Note: the PDK is modified. The flow below ran on IHP SG13G2 with a modified .lib file, in which the cells' delays, pin capacitances and power were randomly rescaled. The results are therefore not those of the original IHP SG13G2. The other PDK files (.lef, .gds, wire RC) are unchanged.

`src/rtl/pq_pkg.sv`:
```
// pq_pkg: shared key/value type, command opcode enum and sizing constants for pq_front.
package pq_pkg;
    localparam int KEY_WIDTH   = 8;
    localparam int VAL_WIDTH   = 8;
    localparam int PQ_CAPACITY = 8;

    typedef struct packed {
        logic [KEY_WIDTH-1:0] key;
        logic [VAL_WIDTH-1:0] val;
    } kv_t;

    typedef enum logic [1:0] {
        OP_ENQ     = 2'b00,
        OP_DEQ     = 2'b01,
        OP_REPLACE = 2'b10,
        OP_NOP     = 2'b11
    } pq_op_t;

    typedef struct packed {
        pq_op_t op;
        kv_t    kv;
    } cmd_t;

    localparam int CMD_WIDTH = $bits(cmd_t);
endpackage

```
`src/rtl/pq_front_cmd_fifo.sv`:
```
// cmd_fifo: synchronous FIFO with registered head data and full/empty flags.
//   clk, rst      clock, synchronous active-high reset
//   push, din     write request and data (ignored while full)
//   pop           read request (ignored while empty, so a push into an empty FIFO is never popped the same cycle)
//   dout          registered head entry
//   full, empty   registered status flags
module cmd_fifo #(
    parameter int WIDTH = 8,
    parameter int DEPTH = 4
) (
    input  logic             clk,
    input  logic             rst,
    input  logic             push,
    input  logic [WIDTH-1:0] din,
    input  logic             pop,
    output logic [WIDTH-1:0] dout,
    output logic             full,
    output logic             empty
);
    localparam int AW = $clog2(DEPTH);

    logic [WIDTH-1:0] mem_q [DEPTH];
    logic [AW-1:0]    rd_q, rd_d, wr_q, wr_d;
    logic [AW:0]      cnt_q, cnt_d;
    logic [WIDTH-1:0] dout_q, dout_d;
    logic             full_q, full_d, empty_q, empty_d;
    logic             do_push, do_pop;

    always_comb begin
        do_push = push && !full_q;
        do_pop  = pop && !empty_q;
        wr_d    = wr_q + AW'(do_push);
        rd_d    = rd_q + AW'(do_pop);
        cnt_d   = cnt_q + (AW+1)'(do_push) - (AW+1)'(do_pop);
        full_d  = cnt_d == (AW+1)'(DEPTH);
        empty_d = cnt_d == '0;
        // The next head is either already stored or is the word being written right now.
        dout_d  = (do_push && wr_q == rd_d) ? din : mem_q[rd_d];
    end

    always_ff @(posedge clk) begin
        if (do_push) mem_q[wr_q] <= din;
        if (rst) begin
            rd_q    <= '0;
            wr_q    <= '0;
            cnt_q   <= '0;
            dout_q  <= '0;
            full_q  <= 1'b0;
            empty_q <= 1'b1;
        end else begin
            rd_q    <= rd_d;
            wr_q    <= wr_d;
            cnt_q   <= cnt_d;
            dout_q  <= dout_d;
            full_q  <= full_d;
            empty_q <= empty_d;
        end
    end

    assign dout  = dout_q;
    assign full  = full_q;
    assign empty = empty_q;
endmodule

```
`src/rtl/pq_front.sv`:
```
// pq_front: command FIFO plus issue FSM in front of a priority queue.
//   cmd_valid/cmd_op/cmd_kv/cmd_ready   command input stream
//   res_valid/res_kv/res_err/res_ready  dequeue result output
//   pq_enq/pq_deq/pq_kvi                strobes and data to the downstream PQ
//   pq_kvo/pq_full/pq_empty/pq_busy     PQ head and status
//   op_count                            number of PQ operations issued (wraps)
module pq_front
    import pq_pkg::*;
#(
    parameter int CMD_DEPTH = 4
) (
    input  logic        clk,
    input  logic        rst,
    input  logic        cmd_valid,
    input  logic [1:0]  cmd_op,
    input  kv_t         cmd_kv,
    output logic        cmd_ready,
    output logic        res_valid,
    output kv_t         res_kv,
    output logic        res_err,
    input  logic        res_ready,
    output logic        pq_enq,
    output logic        pq_deq,
    output kv_t         pq_kvi,
    input  kv_t         pq_kvo,
    input  logic        pq_full,
    input  logic        pq_empty,
    input  logic        pq_busy,
    output logic [15:0] op_count
);
    typedef enum logic [1:0] {S_IDLE, S_ISSUE, S_WAIT} state_t;

    state_t      state_q, state_d;
    logic        pq_enq_q, pq_enq_d, pq_deq_q, pq_deq_d;
    kv_t         pq_kvi_q, pq_kvi_d;
    logic        res_valid_q, res_valid_d, res_err_q, res_err_d;
    kv_t         res_kv_q, res_kv_d;
    logic [15:0] op_count_q, op_count_d;
    logic        fifo_full, fifo_empty, pop, eligible;
    cmd_t        cmd_in, head;

    assign cmd_in = '{op: pq_op_t'(cmd_op), kv: cmd_kv};

    cmd_fifo #(
        .WIDTH(CMD_WIDTH),
        .DEPTH(CMD_DEPTH)
    ) u_cmd_fifo (
        .clk  (clk),
        .rst  (rst),
        .push (cmd_valid),
        .din  (cmd_in),
        .pop  (pop),
        .dout (head),
        .full (fifo_full),
        .empty(fifo_empty)
    );

    always_comb begin
        state_d     = state_q;
        pq_enq_d    = 1'b0;
        pq_deq_d    = 1'b0;
        pq_kvi_d    = '0;
        res_valid_d = res_valid_q && !res_ready;
        res_kv_d    = res_kv_q;
        res_err_d   = res_err_q;
        op_count_d  = op_count_q;
        pop         = 1'b0;
        eligible    = head.op == OP_ENQ ? !pq_full : head.op == OP_NOP ? 1'b1 : !res_valid_q;
        case (state_q)
            S_IDLE: begin
                // Strobes are decided here so they are registered and live exactly during ISSUE.
                if (!fifo_empty && !pq_busy && eligible) begin
                    state_d  = S_ISSUE;
                    pq_enq_d = head.op == OP_ENQ || head.op == OP_REPLACE;
                    pq_deq_d = (head.op == OP_DEQ || head.op == OP_REPLACE) && !pq_empty;
                    pq_kvi_d = head.kv;
                end
            end
            S_ISSUE: begin
                state_d = S_WAIT;
                pop     = 1'b1;
                if (pq_enq_q || pq_deq_q) op_count_d = op_count_q + 16'd1;
                if (pq_deq_q) begin
                    res_valid_d = 1'b1;
                    res_err_d   = 1'b0;
                    res_kv_d    = pq_kvo;
                end else if (head.op == OP_DEQ) begin
                    res_valid_d = 1'b1;
                    res_err_d   = 1'b1;
                    res_kv_d    = '0;
                end
            end
            S_WAIT:  state_d = pq_busy ? S_WAIT : S_IDLE;
            default: state_d = S_IDLE;
        endcase
    end

    always_ff @(posedge clk) begin
        if (rst) begin
            state_q     <= S_IDLE;
            pq_enq_q    <= 1'b0;
            pq_deq_q    <= 1'b0;
            pq_kvi_q    <= '0;
            res_valid_q <= 1'b0;
            res_kv_q    <= '0;
            res_err_q   <= 1'b0;
            op_count_q  <= '0;
        end else begin
            state_q     <= state_d;
            pq_enq_q    <= pq_enq_d;
            pq_deq_q    <= pq_deq_d;
            pq_kvi_q    <= pq_kvi_d;
            res_valid_q <= res_valid_d;
            res_kv_q    <= res_kv_d;
            res_err_q   <= res_err_d;
            op_count_q  <= op_count_d;
        end
    end

    assign cmd_ready = !fifo_full;
    assign res_valid = res_valid_q;
    assign res_kv    = res_kv_q;
    assign res_err   = res_err_q;
    assign pq_enq    = pq_enq_q;
    assign pq_deq    = pq_deq_q;
    assign pq_kvi    = pq_kvi_q;
    assign op_count  = op_count_q;
endmodule

```
`config.mk`:
```
export PLATFORM = ihp-sg13g2
export DESIGN_NAME = pq_front
export DESIGN_NICKNAME = d
export VERILOG_FILES = /design/src/rtl/pq_pkg.sv /design/src/rtl/pq_front_cmd_fifo.sv /design/src/rtl/pq_front.sv
export SDC_FILE = /design/constraint.sdc
export NUM_CORES = 1
export LEC_CHECK = 0
export ABC_CLOCK_PERIOD_IN_PS = 1900
export BUFFER_PORTS_ARGS = -buffer_cell sg13g2_buf_4
export CAP_MARGIN = 15
export CORE_ASPECT_RATIO = 2
export CORE_MARGIN = 24
export CORE_UTILIZATION = 58
export CTS_BUF_LIST = sg13g2_buf_4 sg13g2_buf_8
export DETAILED_ROUTE_END_ITERATION = 10
export GPL_ROUTABILITY_DRIVEN = 0
export HOLD_SLACK_MARGIN = 0.15
export LIB_FILES = /design/modified/sg13g2_stdcell_typ_1p20V_25C.lib
export MAX_ROUTING_LAYER = Metal4
export PLACE_DENSITY = 0.93
export SLEW_MARGIN = 20
export SYNTH_ARGS = -nofsm -noshare
export SYNTH_HDL_FRONTEND = slang
export SYNTH_HIERARCHICAL = 1
export SYNTH_SLANG_ARGS = --single-unit
```
`constraint.sdc`:
```
create_clock -name clk -period 1.9 [get_ports clk]
set_input_delay 0.285 -clock clk [delete_from_list [all_inputs] [get_ports clk]]
set_output_delay 0.285 -clock clk [all_outputs]
set_load 0.005 [all_outputs]
```
`ihp-sg13g2_excerpts/config.mk`:
```
# Some lines of ihp-sg13g2/config.mk
# A value set with ?= is a default, which the design's own settings replace.
export DONT_USE_CELLS += \
sg13g2_lgcp_1 \
sg13g2_sighold \
sg13g2_slgcp_1 \
sg13g2_dfrbp_2
export IO_PLACER_V ?= Metal2
export IO_PLACER_H ?= Metal3
export MIN_ROUTING_LAYER    ?= Metal2
export MAX_ROUTING_LAYER    ?= Metal5
```
`ihp-sg13g2_excerpts/tech.lef`:
```
# Some lines of ihp-sg13g2/lef/sg13g2_tech.lef
LAYER Metal2
  TYPE ROUTING ;
  DIRECTION VERTICAL ;
  PITCH 0.48 ;
  WIDTH 0.20 ;
END Metal2
LAYER Metal3
  TYPE ROUTING ;
  DIRECTION HORIZONTAL ;
  PITCH 0.42 ;
  WIDTH 0.20 ;
END Metal3
LAYER Metal4
  TYPE ROUTING ;
  DIRECTION VERTICAL ;
  PITCH 0.48 ;
  WIDTH 0.20 ;
END Metal4
LAYER Metal5
  TYPE ROUTING ;
  DIRECTION HORIZONTAL ;
  PITCH 0.42 ;
  WIDTH 0.20 ;
END Metal5
# Some lines of ihp-sg13g2/lef/sg13g2_stdcell.lef
SITE CoreSite
  CLASS CORE ;
  SIZE 0.48 BY 3.78 ;
END CoreSite
```
`ihp-sg13g2_excerpts/setRC.tcl`:
```
# Some lines of ihp-sg13g2/setRC.tcl
# Resistance in kohm and capacitance in pF, per um of wire. Final timing uses extracted values instead.
set_layer_rc -layer Metal2 -resistance 2.53519E-03 -capacitance 1.69121E-04
set_layer_rc -layer Metal3 -resistance 1.54329E-03 -capacitance 1.82832E-04
set_layer_rc -layer Metal4 -resistance 6.31424E-04 -capacitance 1.66454E-04
set_layer_rc -layer Metal5 -resistance 6.84051E-04 -capacitance 8.57431E-05
set_wire_rc -signal -resistance 2.07259E-03 -capacitance 1.73072E-04
set_wire_rc -clock -resistance 2.48603E-03 -capacitance 1.44812E-04
```
`ihp-sg13g2_excerpts/modified/cells.lib`:
```
/* Modified .lib (not the original IHP SG13G2 values) */
/* Excerpt of the modified library that the flow read. It holds, for a selection of cell families,
   the type with the most instances after synthesis (run 1). Some cells of the worst setup path
   after layout (run 1) are included. Some of that path's arcs have their delay table, with only the
   index points near the path's slews and loads. Where several tables fit an arc's edges, the
   slowest sets its delay; tables that set no delay on this path are left out. The other tables are
   samples, cut to their first index points. Everything else is left out. */
/* /design/modified/sg13g2_stdcell_typ_1p20V_25C.lib (modified) */
library (sg13g2_stdcell_typ_1p20V_25C) {
  delay_model : table_lookup;
  capacitive_load_unit (1,pf);
  leakage_power_unit : "1pW";
  time_unit : "1ns";
  voltage_unit : "1V";
  nom_voltage : 1.2;
  power_lut_template (POWER_7x7ds1) {
    variable_1 : input_transition_time;
    variable_2 : total_output_net_capacitance;
  }
  lu_table_template (TIMING_DELAY_7x7ds1) {
    variable_1 : input_net_transition;
    variable_2 : total_output_net_capacitance;
  }
  power_lut_template (passive_POWER_7x1ds1) {
    variable_1 : input_transition_time;
  }
  cell (sg13g2_a21oi_1) {
    area : 9.072;
    cell_leakage_power : 109.898;
    pin (Y) {
      direction : "output";
      function : "!((A1*A2)+B1)";
      max_capacitance : 0.3;
    }
    pin (A1) {
      direction : "input";
      capacitance : 0.00286322;
    }
    pin (A2) {
      direction : "input";
      capacitance : 0.00289702;
    }
    pin (B1) {
      direction : "input";
      capacitance : 0.00273438;
    }
  }
  cell (sg13g2_a221oi_1) {
    area : 14.5152;
    pin (Y) {
      direction : "output";
      function : "!((A1*A2)+(B1*B2)+C1)";
      max_capacitance : 0.3;
      timing () {
        related_pin : "A2";
        timing_sense : negative_unate;
        timing_type : combinational;
        when : "(A1 * B1 * !B2 * !C1)";
        cell_rise (TIMING_DELAY_7x7ds1) {
          index_1 ("0.0186, 0.0966");
          index_2 ("0.001, 0.0234");
          values ( \
            "0.150649, 0.404214", \
            "0.189088, 0.44425" \
          );
        }
      }
    }
    pin (A1) {
      direction : "input";
      capacitance : 0.00281822;
    }
    pin (A2) {
      direction : "input";
      capacitance : 0.00285235;
    }
    pin (B1) {
      direction : "input";
      capacitance : 0.0027783;
    }
    pin (B2) {
      direction : "input";
      capacitance : 0.00286956;
    }
    pin (C1) {
      direction : "input";
      capacitance : 0.0027131;
    }
  }
  cell (sg13g2_and2_1) {
    area : 9.072;
    cell_leakage_power : 192.654;
    pin (X) {
      direction : "output";
      function : "(A*B)";
      max_capacitance : 0.3;
      timing () {
        related_pin : "A";
        timing_sense : positive_unate;
        timing_type : combinational;
        cell_rise (TIMING_DELAY_7x7ds1) {
          index_1 ("0.0186, 0.0966");
          index_2 ("0.001, 0.0234, 0.039");
          values ( \
            "0.0775681, 0.158046, 0.209178", \
            "0.11523, 0.196847, 0.24789" \
          );
        }
      }
    }
    pin (A) {
      direction : "input";
      capacitance : 0.00289852;
    }
    pin (B) {
      direction : "input";
      capacitance : 0.00289118;
    }
  }
  cell (sg13g2_buf_2) {
    area : 9.072;
    cell_leakage_power : 168.837;
    pin (X) {
      direction : "output";
      function : "A";
      max_capacitance : 0.6;
    }
    pin (A) {
      direction : "input";
      capacitance : 0.00272403;
    }
  }
  cell (sg13g2_buf_4) {
    area : 14.5152;
    pin (X) {
      direction : "output";
      function : "A";
      max_capacitance : 1.2;
      timing () {
        related_pin : "A";
        timing_sense : positive_unate;
        timing_type : combinational;
        cell_rise (TIMING_DELAY_7x7ds1) {
          index_1 ("0.174, 0.3294");
          index_2 ("0.001, 0.0936");
          values ( \
            "0.206, 0.320934", \
            "0.269723, 0.392438" \
          );
        }
      }
    }
    pin (A) {
      direction : "input";
      capacitance : 0.00385024;
    }
  }
  cell (sg13g2_dfrbpq_1) {
    area : 48.9888;
    cell_leakage_power : 449.254;
    pin (Q) {
      direction : "output";
      function : "IQ";
      max_capacitance : 0.3;
    }
    pin (CLK) {
      direction : "input";
      capacitance : 0.00279738;
      internal_power () {
        rise_power (passive_POWER_7x1ds1) {
          index_1 ("0.0186, 0.0966");
          values ( \
            "0.00740136, 0.00714254" \
          );
        }
      }
    }
    pin (D) {
      direction : "input";
      capacitance : 0.00143382;
    }
    pin (RESET_B) {
      direction : "input";
      capacitance : 0.00513753;
    }
    ff (IQ,IQN) {
      clear : "RESET_B'";
      clocked_on : "CLK";
      next_state : "D";
    }
  }
  cell (sg13g2_dfrbpq_2) {
    area : 50.8032;
    pin (Q) {
      direction : "output";
      function : "IQ";
      max_capacitance : 0.6;
      timing () {
        related_pin : "CLK";
        timing_sense : non_unate;
        timing_type : rising_edge;
        cell_fall (TIMING_DELAY_7x7ds1) {
          index_1 ("0.0186, 0.0966, 0.174");
          index_2 ("0.001, 0.0468, 0.078");
          values ( \
            "0.131769, 0.181044, 0.20874", \
            "0.161455, 0.210672, 0.238399", \
            "0.181454, 0.230667, 0.258397" \
          );
        }
      }
    }
    pin (CLK) {
      direction : "input";
      capacitance : 0.00280685;
    }
    pin (D) {
      direction : "input";
      capacitance : 0.00143751;
    }
    pin (RESET_B) {
      direction : "input";
      capacitance : 0.00518203;
    }
    ff (IQ,IQN) {
      clear : "RESET_B'";
      clocked_on : "CLK";
      next_state : "D";
    }
  }
  cell (sg13g2_inv_1) {
    area : 5.4432;
    cell_leakage_power : 66.7834;
    pin (Y) {
      direction : "output";
      function : "!(A)";
      max_capacitance : 0.3;
    }
    pin (A) {
      direction : "input";
      capacitance : 0.00324022;
    }
  }
  cell (sg13g2_inv_4) {
    area : 10.8864;
    pin (Y) {
      direction : "output";
      function : "!(A)";
      max_capacitance : 1.2;
      timing () {
        related_pin : "A";
        timing_sense : negative_unate;
        timing_type : combinational;
        cell_rise (TIMING_DELAY_7x7ds1) {
          index_1 ("0.0186, 0.0966");
          index_2 ("0.001, 0.0936");
          values ( \
            "0.0145377, 0.0734364", \
            "0.0270274, 0.110337" \
          );
        }
      }
    }
    pin (A) {
      direction : "input";
      capacitance : 0.0126798;
    }
  }
  cell (sg13g2_mux2_1) {
    area : 18.144;
    cell_leakage_power : 192.144;
    pin (X) {
      direction : "output";
      function : "(!S*A0)+(S*A1)";
      max_capacitance : 0.3;
      timing () {
        related_pin : "A0";
        timing_sense : positive_unate;
        timing_type : combinational;
        cell_rise (TIMING_DELAY_7x7ds1) {
          index_1 ("0.0186, 0.0966, 0.174");
          index_2 ("0.001, 0.0234");
          values ( \
            "0.0964255, 0.182619", \
            "0.13977, 0.226369", \
            "0.169266, 0.256955" \
          );
        }
      }
      internal_power () {
        related_pin : "S";
        rise_power (POWER_7x7ds1) {
          index_1 ("0.0186, 0.0966, 0.174");
          index_2 ("0.001, 0.0234");
          values ( \
            "0.0061722, 0.00643101", \
            "0.00611009, 0.00635578", \
            "0.00608888, 0.00628642" \
          );
        }
      }
    }
    pin (A0) {
      direction : "input";
      capacitance : 0.00286397;
    }
    pin (A1) {
      direction : "input";
      capacitance : 0.00297115;
    }
    pin (S) {
      direction : "input";
      capacitance : 0.00520182;
    }
  }
  cell (sg13g2_nand2b_2) {
    area : 14.5152;
    pin (Y) {
      direction : "output";
      function : "!(!A_N*B)";
      max_capacitance : 0.6;
      timing () {
        related_pin : "A_N";
        timing_sense : positive_unate;
        timing_type : combinational;
        cell_fall (TIMING_DELAY_7x7ds1) {
          index_1 ("0.0186, 0.0966");
          index_2 ("0.001, 0.0468");
          values ( \
            "0.112846, 0.252232", \
            "0.163999, 0.303686" \
          );
        }
      }
    }
    pin (A_N) {
      direction : "input";
      capacitance : 0.00228767;
    }
    pin (B) {
      direction : "input";
      capacitance : 0.00584029;
    }
  }
  cell (sg13g2_nand3b_1) {
    area : 12.7008;
    cell_leakage_power : 118.381;
    pin (Y) {
      direction : "output";
      function : "!(!A_N*B*C)";
      max_capacitance : 0.3;
    }
    pin (A_N) {
      direction : "input";
      capacitance : 0.00231146;
    }
    pin (B) {
      direction : "input";
      capacitance : 0.00309201;
    }
    pin (C) {
      direction : "input";
      capacitance : 0.00310943;
    }
  }
  cell (sg13g2_nor2_1) {
    area : 7.2576;
    cell_leakage_power : 126.044;
    pin (Y) {
      direction : "output";
      function : "!(A+B)";
      max_capacitance : 0.3;
      internal_power () {
        related_pin : "B";
        rise_power (POWER_7x7ds1) {
          index_1 ("0.0186, 0.0966");
          index_2 ("0.001, 0.0234");
          values ( \
            "0.00135263, 0.00160562", \
            "0.00130212, 0.00145224" \
          );
        }
      }
    }
    pin (A) {
      direction : "input";
      capacitance : 0.00343597;
    }
    pin (B) {
      direction : "input";
      capacitance : 0.00329854;
    }
  }
  cell (sg13g2_nor2b_2) {
    area : 12.7008;
    pin (Y) {
      direction : "output";
      function : "!(A+!B_N)";
      max_capacitance : 0.6;
      timing () {
        related_pin : "B_N";
        timing_sense : positive_unate;
        timing_type : combinational;
        cell_rise (TIMING_DELAY_7x7ds1) {
          index_1 ("0.0186, 0.0966");
          index_2 ("0.001, 0.0468, 0.078");
          values ( \
            "0.0934832, 0.254639, 0.361498", \
            "0.138735, 0.300031, 0.40723" \
          );
        }
      }
    }
    pin (A) {
      direction : "input";
      capacitance : 0.00640896;
    }
    pin (B_N) {
      direction : "input";
      capacitance : 0.00302893;
    }
  }
  cell (sg13g2_o21ai_1) {
    area : 9.072;
    cell_leakage_power : 100.046;
    pin (Y) {
      direction : "output";
      function : "!((A1+A2)*B1)";
      max_capacitance : 0.3;
      timing () {
        related_pin : "A2";
        timing_sense : negative_unate;
        timing_type : combinational;
        cell_fall (TIMING_DELAY_7x7ds1) {
          index_1 ("0.0186, 0.0966, 0.174");
          index_2 ("0.001, 0.0234");
          values ( \
            "0.0534785, 0.181795", \
            "0.0850892, 0.229488", \
            "0.102369, 0.268807" \
          );
        }
      }
    }
    pin (A1) {
      direction : "input";
      capacitance : 0.00354013;
    }
    pin (A2) {
      direction : "input";
      capacitance : 0.00350763;
    }
    pin (B1) {
      direction : "input";
      capacitance : 0.00337011;
    }
  }
  cell (sg13g2_or4_2) {
    area : 16.3296;
    cell_leakage_power : 151.376;
    pin (X) {
      direction : "output";
      function : "(A+B+C+D)";
      max_capacitance : 0.6;
      timing () {
        related_pin : "A";
        timing_sense : positive_unate;
        timing_type : combinational;
        cell_rise (TIMING_DELAY_7x7ds1) {
          index_1 ("0.0186, 0.0966, 0.174");
          index_2 ("0.001, 0.0468");
          values ( \
            "0.0878178, 0.173271", \
            "0.139102, 0.224837", \
            "0.176435, 0.264205" \
          );
        }
      }
    }
    pin (A) {
      direction : "input";
      capacitance : 0.00285039;
    }
    pin (B) {
      direction : "input";
      capacitance : 0.00276959;
    }
    pin (C) {
      direction : "input";
      capacitance : 0.00273449;
    }
    pin (D) {
      direction : "input";
      capacitance : 0.00263965;
    }
  }
  cell (sg13g2_tiehi) {
    area : 7.2576;
    cell_leakage_power : 48.1949;
    pin (L_HI) {
      direction : "output";
      function : "1";
    }
  }
  cell (sg13g2_xnor2_1) {
    area : 14.5152;
    cell_leakage_power : 225.93;
    pin (Y) {
      direction : "output";
      function : "!(A^B)";
      max_capacitance : 0.3;
      timing () {
        related_pin : "A";
        timing_sense : non_unate;
        timing_type : combinational;
        cell_fall (TIMING_DELAY_7x7ds1) {
          index_1 ("0.174, 0.3294");
          index_2 ("0.001, 0.0234");
          values ( \
            "0.118008, 0.261261", \
            "0.149916, 0.326163" \
          );
        }
      }
    }
    pin (A) {
      direction : "input";
      capacitance : 0.00618397;
    }
    pin (B) {
      direction : "input";
      capacitance : 0.00559714;
    }
  }
}
```
Results with the modified .lib:
# == Use of the excerpt's cells after synthesis (run 1) ==
# synth_cell_usage
cell_type,count,total_area_um2
dfrbpq_1,153,7495.3
mux2_1,79,1433.4
nor2_1,42,304.8
a21oi_1,26,235.9
o21ai_1,24,217.7
nand3b_1,22,279.4
and2_1,20,181.4
buf_2,13,117.9
xnor2_1,11,159.7
inv_1,10,54.4
buf_4,7,101.6
a221oi_1,2,29.0
nor2b_2,2,25.4
tiehi,2,14.5
or4_2,1,16.3
nand2b_2,1,14.5
inv_4,1,10.9
types not in the excerpt (18),109,1730.3
total,525,12422.6

# == Worst setup path after layout (run 1), arc by arc ==
# Loads are pin plus wire capacitance. Wire resistance can move a delay away from a plain table lookup.
# layout_launch
path_kind,flip-flop to flip-flop
launch_clk_at_ns,0.4621
# layout_path_arcs
cell_type,arc,edges,wire_delay_in_ns,input_slew_ns,fanout,load_cap_pF,arc_delay_ns,t_out_ns
dfrbpq_2,CLK to Q,rise to fall,0.0000,0.0363,3,0.0142,0.1525,0.6146
nand2b_2,A_N to Y,fall to fall,0.0003,0.0275,2,0.0161,0.1645,0.7794
inv_4,A to Y,fall to rise,0.0002,0.0860,4,0.0173,0.0394,0.8190
nor2b_2,B_N to Y,rise to rise,0.0001,0.0309,6,0.0330,0.2130,1.0320
xnor2_1,A to Y,rise to fall,0.0002,0.1830,1,0.0074,0.1611,1.1934
a221oi_1,A2 to Y,fall to rise,0.0001,0.0930,2,0.0108,0.2986,1.4921
buf_4,A to X,rise to rise,0.0000,0.2488,7,0.0572,0.3080,1.8000
buf_1,A to X,rise to rise,0.0017,0.1134,1,0.0080,0.1569,1.9586
o21ai_1,A2 to Y,rise to fall,0.0001,0.0637,1,0.0080,0.1148,2.0734
a21oi_1,A2 to Y,fall to rise,0.0001,0.1308,1,0.0054,0.1503,2.2238
# layout_capture
arrival_time_ns,2.2239
required_time_ns,2.2524
path_slack_ns,0.0285

Results with the modified .lib:
==> results of run 1 <==
## cell usage after synthesis
library cell / instances / area [um2]
buf_4: 7 / 101.6
xnor2_1: 11 / 159.7
a22oi_1: 17 / 184.4
mux2_1: 79 / 1433
and3_1: 1 / 12.70
a21oi_1: 26 / 235.9
inv_1: 10 / 54.43
nand3b_1: 22 / 279.4
nor3_1: 6 / 54.43
dfrbpq_1: 153 / 7495
nand2_1: 5 / 36.29
tiehi: 2 / 14.52
a221oi_1: 2 / 29.03
buf_2: 13 / 117.9
mux4_1: 18 / 685.8
or2_1: 1 / 9.072
dlygate4sd2_1: 1 / 14.52
nand4_1: 8 / 87.09
nor2b_1: 9 / 81.65
buf_1: 7 / 50.80
nand2b_2: 1 / 14.52
and2_1: 20 / 181.4
buf_8: 7 / 165.1
nand2b_1: 4 / 36.29
nor2b_2: 2 / 25.40
a21o_1: 2 / 25.40
nand3_1: 9 / 81.65
or4_2: 1 / 16.33
nor4_1: 8 / 87.09
or4_1: 1 / 14.52
xor2_1: 4 / 58.06
nor2_1: 42 / 304.8
o21ai_1: 24 / 217.7
inv_4: 1 / 10.89
buf_16: 1 / 45.36
## sequential cells by signal (all words and copies together), names as in the netlist, 2 cells and up
name and flops:
u_cmd_fifo/dout 18, op_count 16, res_kv 16, u_cmd_fifo/rd_q 2
u_cmd_fifo/wr_q 2, pq_kvi 16, state_q 2, u_cmd_fifo/cnt_q 3
u_cmd_fifo/mem_q 72
## metal layers
metal	track usage	up-vias	wire length (um)
Metal1	-	2600	-
Metal2	0.2569	2552	14840
Metal3	0.1240	261	10200
Metal4	0.005255	0	1603
Metal5	-	-	0
## per-stage QoR
step | power [W] | cells | hold slack, ns | cell area (um2)
after floorplan | 0.004100 | 676 | 0.2144 | 13520
after global placement | 0.004287 | 787 | 0.2178 | 14890
after detailed placement | 0.004364 | 787 | 0.2176 | 14890
after CTS | 0.007017 | 881 | 0.2224 | 16700
after global routing | 0.007326 | 891 | 0.2308 | 16840
final | 0.007058 | 891 | 0.2214 | 16840
## report_power, final
group          internal [W]  switching [W]
logic              0.000421       0.000364
registers           0.00344       0.000237
clock network       0.00159        0.00101
total               0.00545        0.00161
## kinds of logic after synthesis
group / after synthesis / share of synthesized area
AO/OA/AOI/OAI: 71 / 0.05574
multiplexers: 97 / 0.1706
flip-flops: 153 / 0.6034
AND/OR/NAND/NOR: 140 / 0.1065
buffers and inverters: 47 / 0.04513
XOR/XNOR: 15 / 0.01753
other: 2 / 0.001168
## final cells by class
class	count	area [um2]
clock buffers	49	1156
repair buffers	195	2615
flip-flops and latches	153	7497
multi-input cells	323	4358
tie cells	153	1110
inverters	11	65.32
fillers	675	4226
clock inverters	7	38.10
## final timing paths
| path | startpoint | endpoint | slack [ns] | depth (start not counted) |
|---|---|---|---|---|
| setup reg to reg | state_q[1] | u_cmd_fifo/dout[5] | 0.03 | 9 |
| hold / removal | u_cmd_fifo/dout[14] | pq_kvi[14] | 0.22 | 1 |
| hold reg to reg | u_cmd_fifo/dout[14] | pq_kvi[14] | 0.22 | 1 |
| setup / recovery | state_q[1] | u_cmd_fifo/dout[5] | 0.03 | 9 |
## what timing repair did
action                                  4_1_cts  5_1_grt
setup buffers                                 1       10
cloned                                        0        0
hold endpoints to repair                    109        0
resized for setup                             1        9
pin swaps                                     0        4
hold buffers                                 37        0
endpoints found under the setup margin        5       18
==> run_results.csv, run 1 <==
group,metric,value,unit
status,status,"complete, but fails checks",
status,violations,"fanout limit",
global_routing,grt_pass1_vias,5475,
die,io_pins,94,
global_routing,grt_pass1_wl,40340,um
worst_setup_path,crit_type,"reg2reg",
clock_network,clock_latency,0.47,ns
clock_network,clockRootBuffer,"buf_8",
sta,finalSetupViolations,0,
sta,rsz0062_at_grt,"true",
worst_setup_path,cp-start-kind,"register",
clock_network,htreeDepth,5,
worst_setup_path,cp_max_fo,7,
die,dieArea,38620,um2
pwr,p_leak,375.9,nW
sta,setup_slack,0.02851,ns
yosys,ys_warn_count,4,
sta,skew,0.01033,ns
clock_network,clkTransAtPathRegs,0.04,ns
final_layout,drive_gt1_frac,0.1852,
worst_hold_path,hold_class,"reg2reg",
sta,worst_pin_slew,0.4975,ns
routing,wl,26650,um
sta,max_freq,0.5343,GHz
sta,period_share,0.9850,
placed_design,pre_cts_ws,-0.001330,ns
yosys,ys_ff_latch,153,
routing,drtPass1Iterations,5,
yosys,yosysUniqueCellTypes,35,
pwr,p_per_area,419.1,nW/um2
clock_network,cts_tree,"done",
sta,drv_fanout,1,
worst_setup_path,arrival,2.22,ns
routing,drc_errors,0,
global_routing,antenna_found_initial,0,
placed_design,io_buffer_count,93,
final_layout,mostFrequentLayoutCells,"tiehi, dfrbpq_1, buf_4",
die,die_h,255.0,um
die,rows,54,
global_routing,grt_usage,0.1283,
job,drv_cap,0,
sta,post-route-min-period,1.871,ns
worst_setup_path,critPathTopFamily,"compound AO/OA/AOI/OAI gates",
global_routing,grt_overflow,0,
yosys,avgSynthCellArea,23.66,um2
worst_setup_path,max_stage_delay,0.31,ns
clock_network,numCtsBuffers,49,
worst_setup_path,required,2.25,ns
worst_setup_path,cp_num_buf_inv,3,
final_layout,final_core_util,0.7994,
routing,drtIter0Drc,380,
yosys,seq_area_frac_synth,0.6034,
worst_setup_path,cp_cell_sequence,"nand2b_2, inv_4, nor2b_2, xnor2_1, a221oi_1, buf_4, buf_1, o21ai_1, a21oi_1",
placed_design,hpwl,18010,um
die,taps,0,
routing,wl_per_cell,29.91,um
sta,fin_setup_tns,0,ns
yosys,mappedNetlistArea,12420,um2
die,coreArea,21070,um2
die,initial_core_util,0.5898,
routing,vias_per_cell,6.075,
final_layout,antenna_cells,0,
pwr,ir_drop,7.209,mV
final_layout,mostFrequentLayoutCell,"tiehi",
clock_network,cts.sinks,153,
global_routing,grt_max_degree,17,
clock_network,cts_buffer_depth,3,
yosys,syn_inst,525,
routing,ant_nets,0,
worst_setup_path,critPathSlowestCell,"buf_4",
sta,finalHoldViolations,0,
routing,vias,5413,
final_layout,syn_to_final_growth,35.55,%
sta,slew_headroom,0.8016,
die,die_x,151.5,um
sta,drv_slew,0,
worst_setup_path,crit_path_end_kind,"register",
final_layout,layout.nets,927,
Power figures use the tool's default switching activity.
==> run 2: changes to the inputs <==
- CORE_UTILIZATION: 58 -> 59
- SYNTH_HIERARCHICAL: 1 -> default
Results with the modified .lib:
==> run 2 against run 1 <==
Compared with the run above:
- the flow still finishes with violations (fanout limit)
- synthesized cell count is 19% higher
- fmax is 3.7% higher
- via count is 8.6% higher
- count of clock-buffer cells in the layout stayed put
- sequential power is 2% higher
- final area is 4.5% higher
- total power is 2.3% higher
- sequential cell count stayed put
- wire length is 5.3% higher
- critical path type is now in2reg
- largest power group unchanged
==> run_results.csv, run 2 <==
group,metric,value,unit
clock_network,clkTransAtPathRegs,0.04,ns
sta,rsz0062_at_grt,"false",
yosys,seq_area_frac_synth,0.5649,
sta,finalHoldViolations,0,
yosys,synth_top_cells_by_count,"dfrbpq_1, mux2_1, nor3_1",
placed_design,pre_cts_ws,0.001423,ns
die,dieArea,40060,um2
sta,worst_pin_slew,0.5479,ns
routing,wl,28050,um
final_layout,layout.nets,1008,
yosys,synth-main-ff-cell,"dfrbpq_1",
placed_design,dpl-instance-area,15770,um2
pwr,total_power,0.007222,W
sta,max_freq,0.5541,GHz
placed_design,hpwl,19390,um
routing,drtIter0Drc,422,
sta,setup_slack,0.09521,ns
clock_network,clock_latency,0.47,ns
global_routing,grt_overflow,0,
status,status,"complete, but fails checks",
routing,drtPass1Iterations,5,
die,rows,55,
global_routing,grt_pass1_wl,43860,um
placed_design,io_buffer_count,93,
sta,post-route-min-period,1.805,ns
sta,drv_slew,0,
yosys,ys_ff_latch,153,
worst_setup_path,cp_max_fo,8,
global_routing,grt_usage,0.1320,
die,taps,0,
yosys,mappedNetlistArea,13270,um2
die,die_x,154.0,um
die,die_h,260.1,um
yosys,yosysTopAreaCellShare,0.5649,
sta,period_share,0.9499,
global_routing,grt_pass1_vias,6049,
worst_setup_path,arrival,2.18,ns
sta,skew,0.009595,ns
global_routing,grt_max_degree,17,
sta,finalSetupViolations,0,
worst_setup_path,crit_path_end_kind,"register",
final_layout,num-fill-cells,730,
yosys,yosysUniqueCellTypes,32,
routing,wl_per_cell,28.86,um
routing,vias,5878,
clock_network,htreeDepth,5,
clock_network,clockRootBuffer,"buf_8",
sta,hold_ws,0.1999,ns
pwr,ir_drop,4.199,mV
worst_setup_path,required,2.27,ns
final_layout,mostFrequentLayoutCells,"dfrbpq_1, tiehi, mux2_1",
clock_network,cts_buffer_depth,3,
final_layout,top_register,"u_cmd_fifo.mem_q",
routing,ant_nets,0,
worst_hold_path,hold_class,"in2reg",
routing,drc_errors,0,
clock_network,numCtsBuffers,49,
yosys,synth.most_common_cell,"dfrbpq_1",
final_layout,antenna_cells,0,
die,initial_core_util,0.6044,
final_layout,syn_to_final_growth,32.64,%
final_layout,drive_gt1_frac,0.1708,
yosys,ys_warn_count,1,
status,violations,"fanout limit",
job,drv_cap,0,
die,coreArea,21950,um2
final_layout,finalInstanceArea,17600,um2
yosys,avgSynthCellArea,21.20,um2
worst_setup_path,cp-start-kind,"input pin",
yosys,synth.area.top_cells,"dfrbpq_1, mux2_1, nor3_1",
sta,fin_setup_tns,0,ns
global_routing,antenna_found_initial,0,
final_layout,largest_reg_flops,72,
yosys,synth_top_area_cell,"dfrbpq_1",
clock_network,cts_tree,"done",
pwr,p_leak,386.4,nW
worst_setup_path,crit_type,"in2reg",
pwr,p_per_area,410.3,nW/um2
sta,drv_fanout,1,
sta,slew_headroom,0.7815,
yosys,syn_inst,626,
clock_network,cts.sinks,153,
routing,vias_per_cell,6.047,
die,io_pins,94,
## run 2: cell count changes after synthesis, sizes merged, moves of 16 or more
| cell | delta |
|---|---|
| nor4 | +16 |
| o21ai | -18 |
| buf | +17 |
| mux4 | -18 |
| nand3b | -21 |
| nor2b | +16 |
| mux2 | +68 |
| nor3 | +55 |
## run 2: timing repair
| item | CTS | global route |
|---|---|---|
| hold endpoints to repair | 96 | 0 |
| setup buffers | 0 | 2 |
| pin swaps | 0 | 1 |
| resized for setup | 1 | 4 |
| hold buffers | 37 | 0 |
| endpoints found under the setup margin | 4 | 26 |
## run 2: kinds of logic (layout without fill, tap and decap cells)
kind of cell / after synthesis / in the layout / share of synthesized area
buffers and inverters: 57 / 251 / 0.03829
and+or+nand+nor: 211 / 211 / 0.1447
xor gates and xnor gates: 22 / 22 / 0.02407
other: 1 / 153 / 0.0005470
AOI/OAI and AO/OA: 35 / 35 / 0.02648
DFF: 153 / 153 / 0.5649
muxes: 147 / 147 / 0.2010
## run 2: worst paths after layout
path | start | endpoint | slack [ns] | cells past startpoint
min reg2reg | u_cmd_fifo.dout[4] | pq_kvi[4] | 0.23 | 1
max reg2reg | u_cmd_fifo.rd_q[1] | u_cmd_fifo.dout[2] | 0.12 | 6
min | rst | u_cmd_fifo.dout[5] | 0.20 | 3
max | pq_busy | pq_kvi[7] | 0.1 | 8
## run 2: layout make-up
| cell class | count | area, um2 | area share |
|---|---|---|---|
| flip-flops and latches | 153 | 7495 | 0.4259 |
| inverters | 5 | 27.22 | 0.001546 |
| repair buffers | 190 | 2506 | 0.1424 |
| clock buffers | 49 | 1156 | 0.06567 |
| multi-input cells | 415 | 5267 | 0.2993 |
| tie cells | 153 | 1110 | 0.06309 |
| clock inverters | 7 | 38.10 | 0.002165 |
## run 2: worst max-delay path: stages
cell and delay (ns):
dlygate4sd3_1 0.52, buf_4 0.13, nor4_1 0.13, nor2b_1 0.22
o21ai_1 0.16, a21oi_1 0.27, buf_1 0.30, and2_1 0.17
## run 2: routing by layer
layer   wire (um)  vias up  GRT usage
Metal1          -     2877          -
Metal2      15770     2745     0.2679
Metal3      10700      256     0.1244
Metal4       1580        0   0.005924
Metal5          0        -          -
## run 2: metrics by stage
stage,cells,utilization
finish,972,0.8017
floorplan,778,-
CTS,970,0.8002
global route,972,0.8017
global placement,877,0.7183
detailed placement,877,0.7183
## run 2: power breakdown
| group | internal [W] | switching, W |
|---|---|---|
| combinational | 0.000462 | 0.000420 |
| sequential | 0.00346 | 0.000278 |
| clock | 0.00159 | 0.00102 |
| total | 0.00551 | 0.00171 |
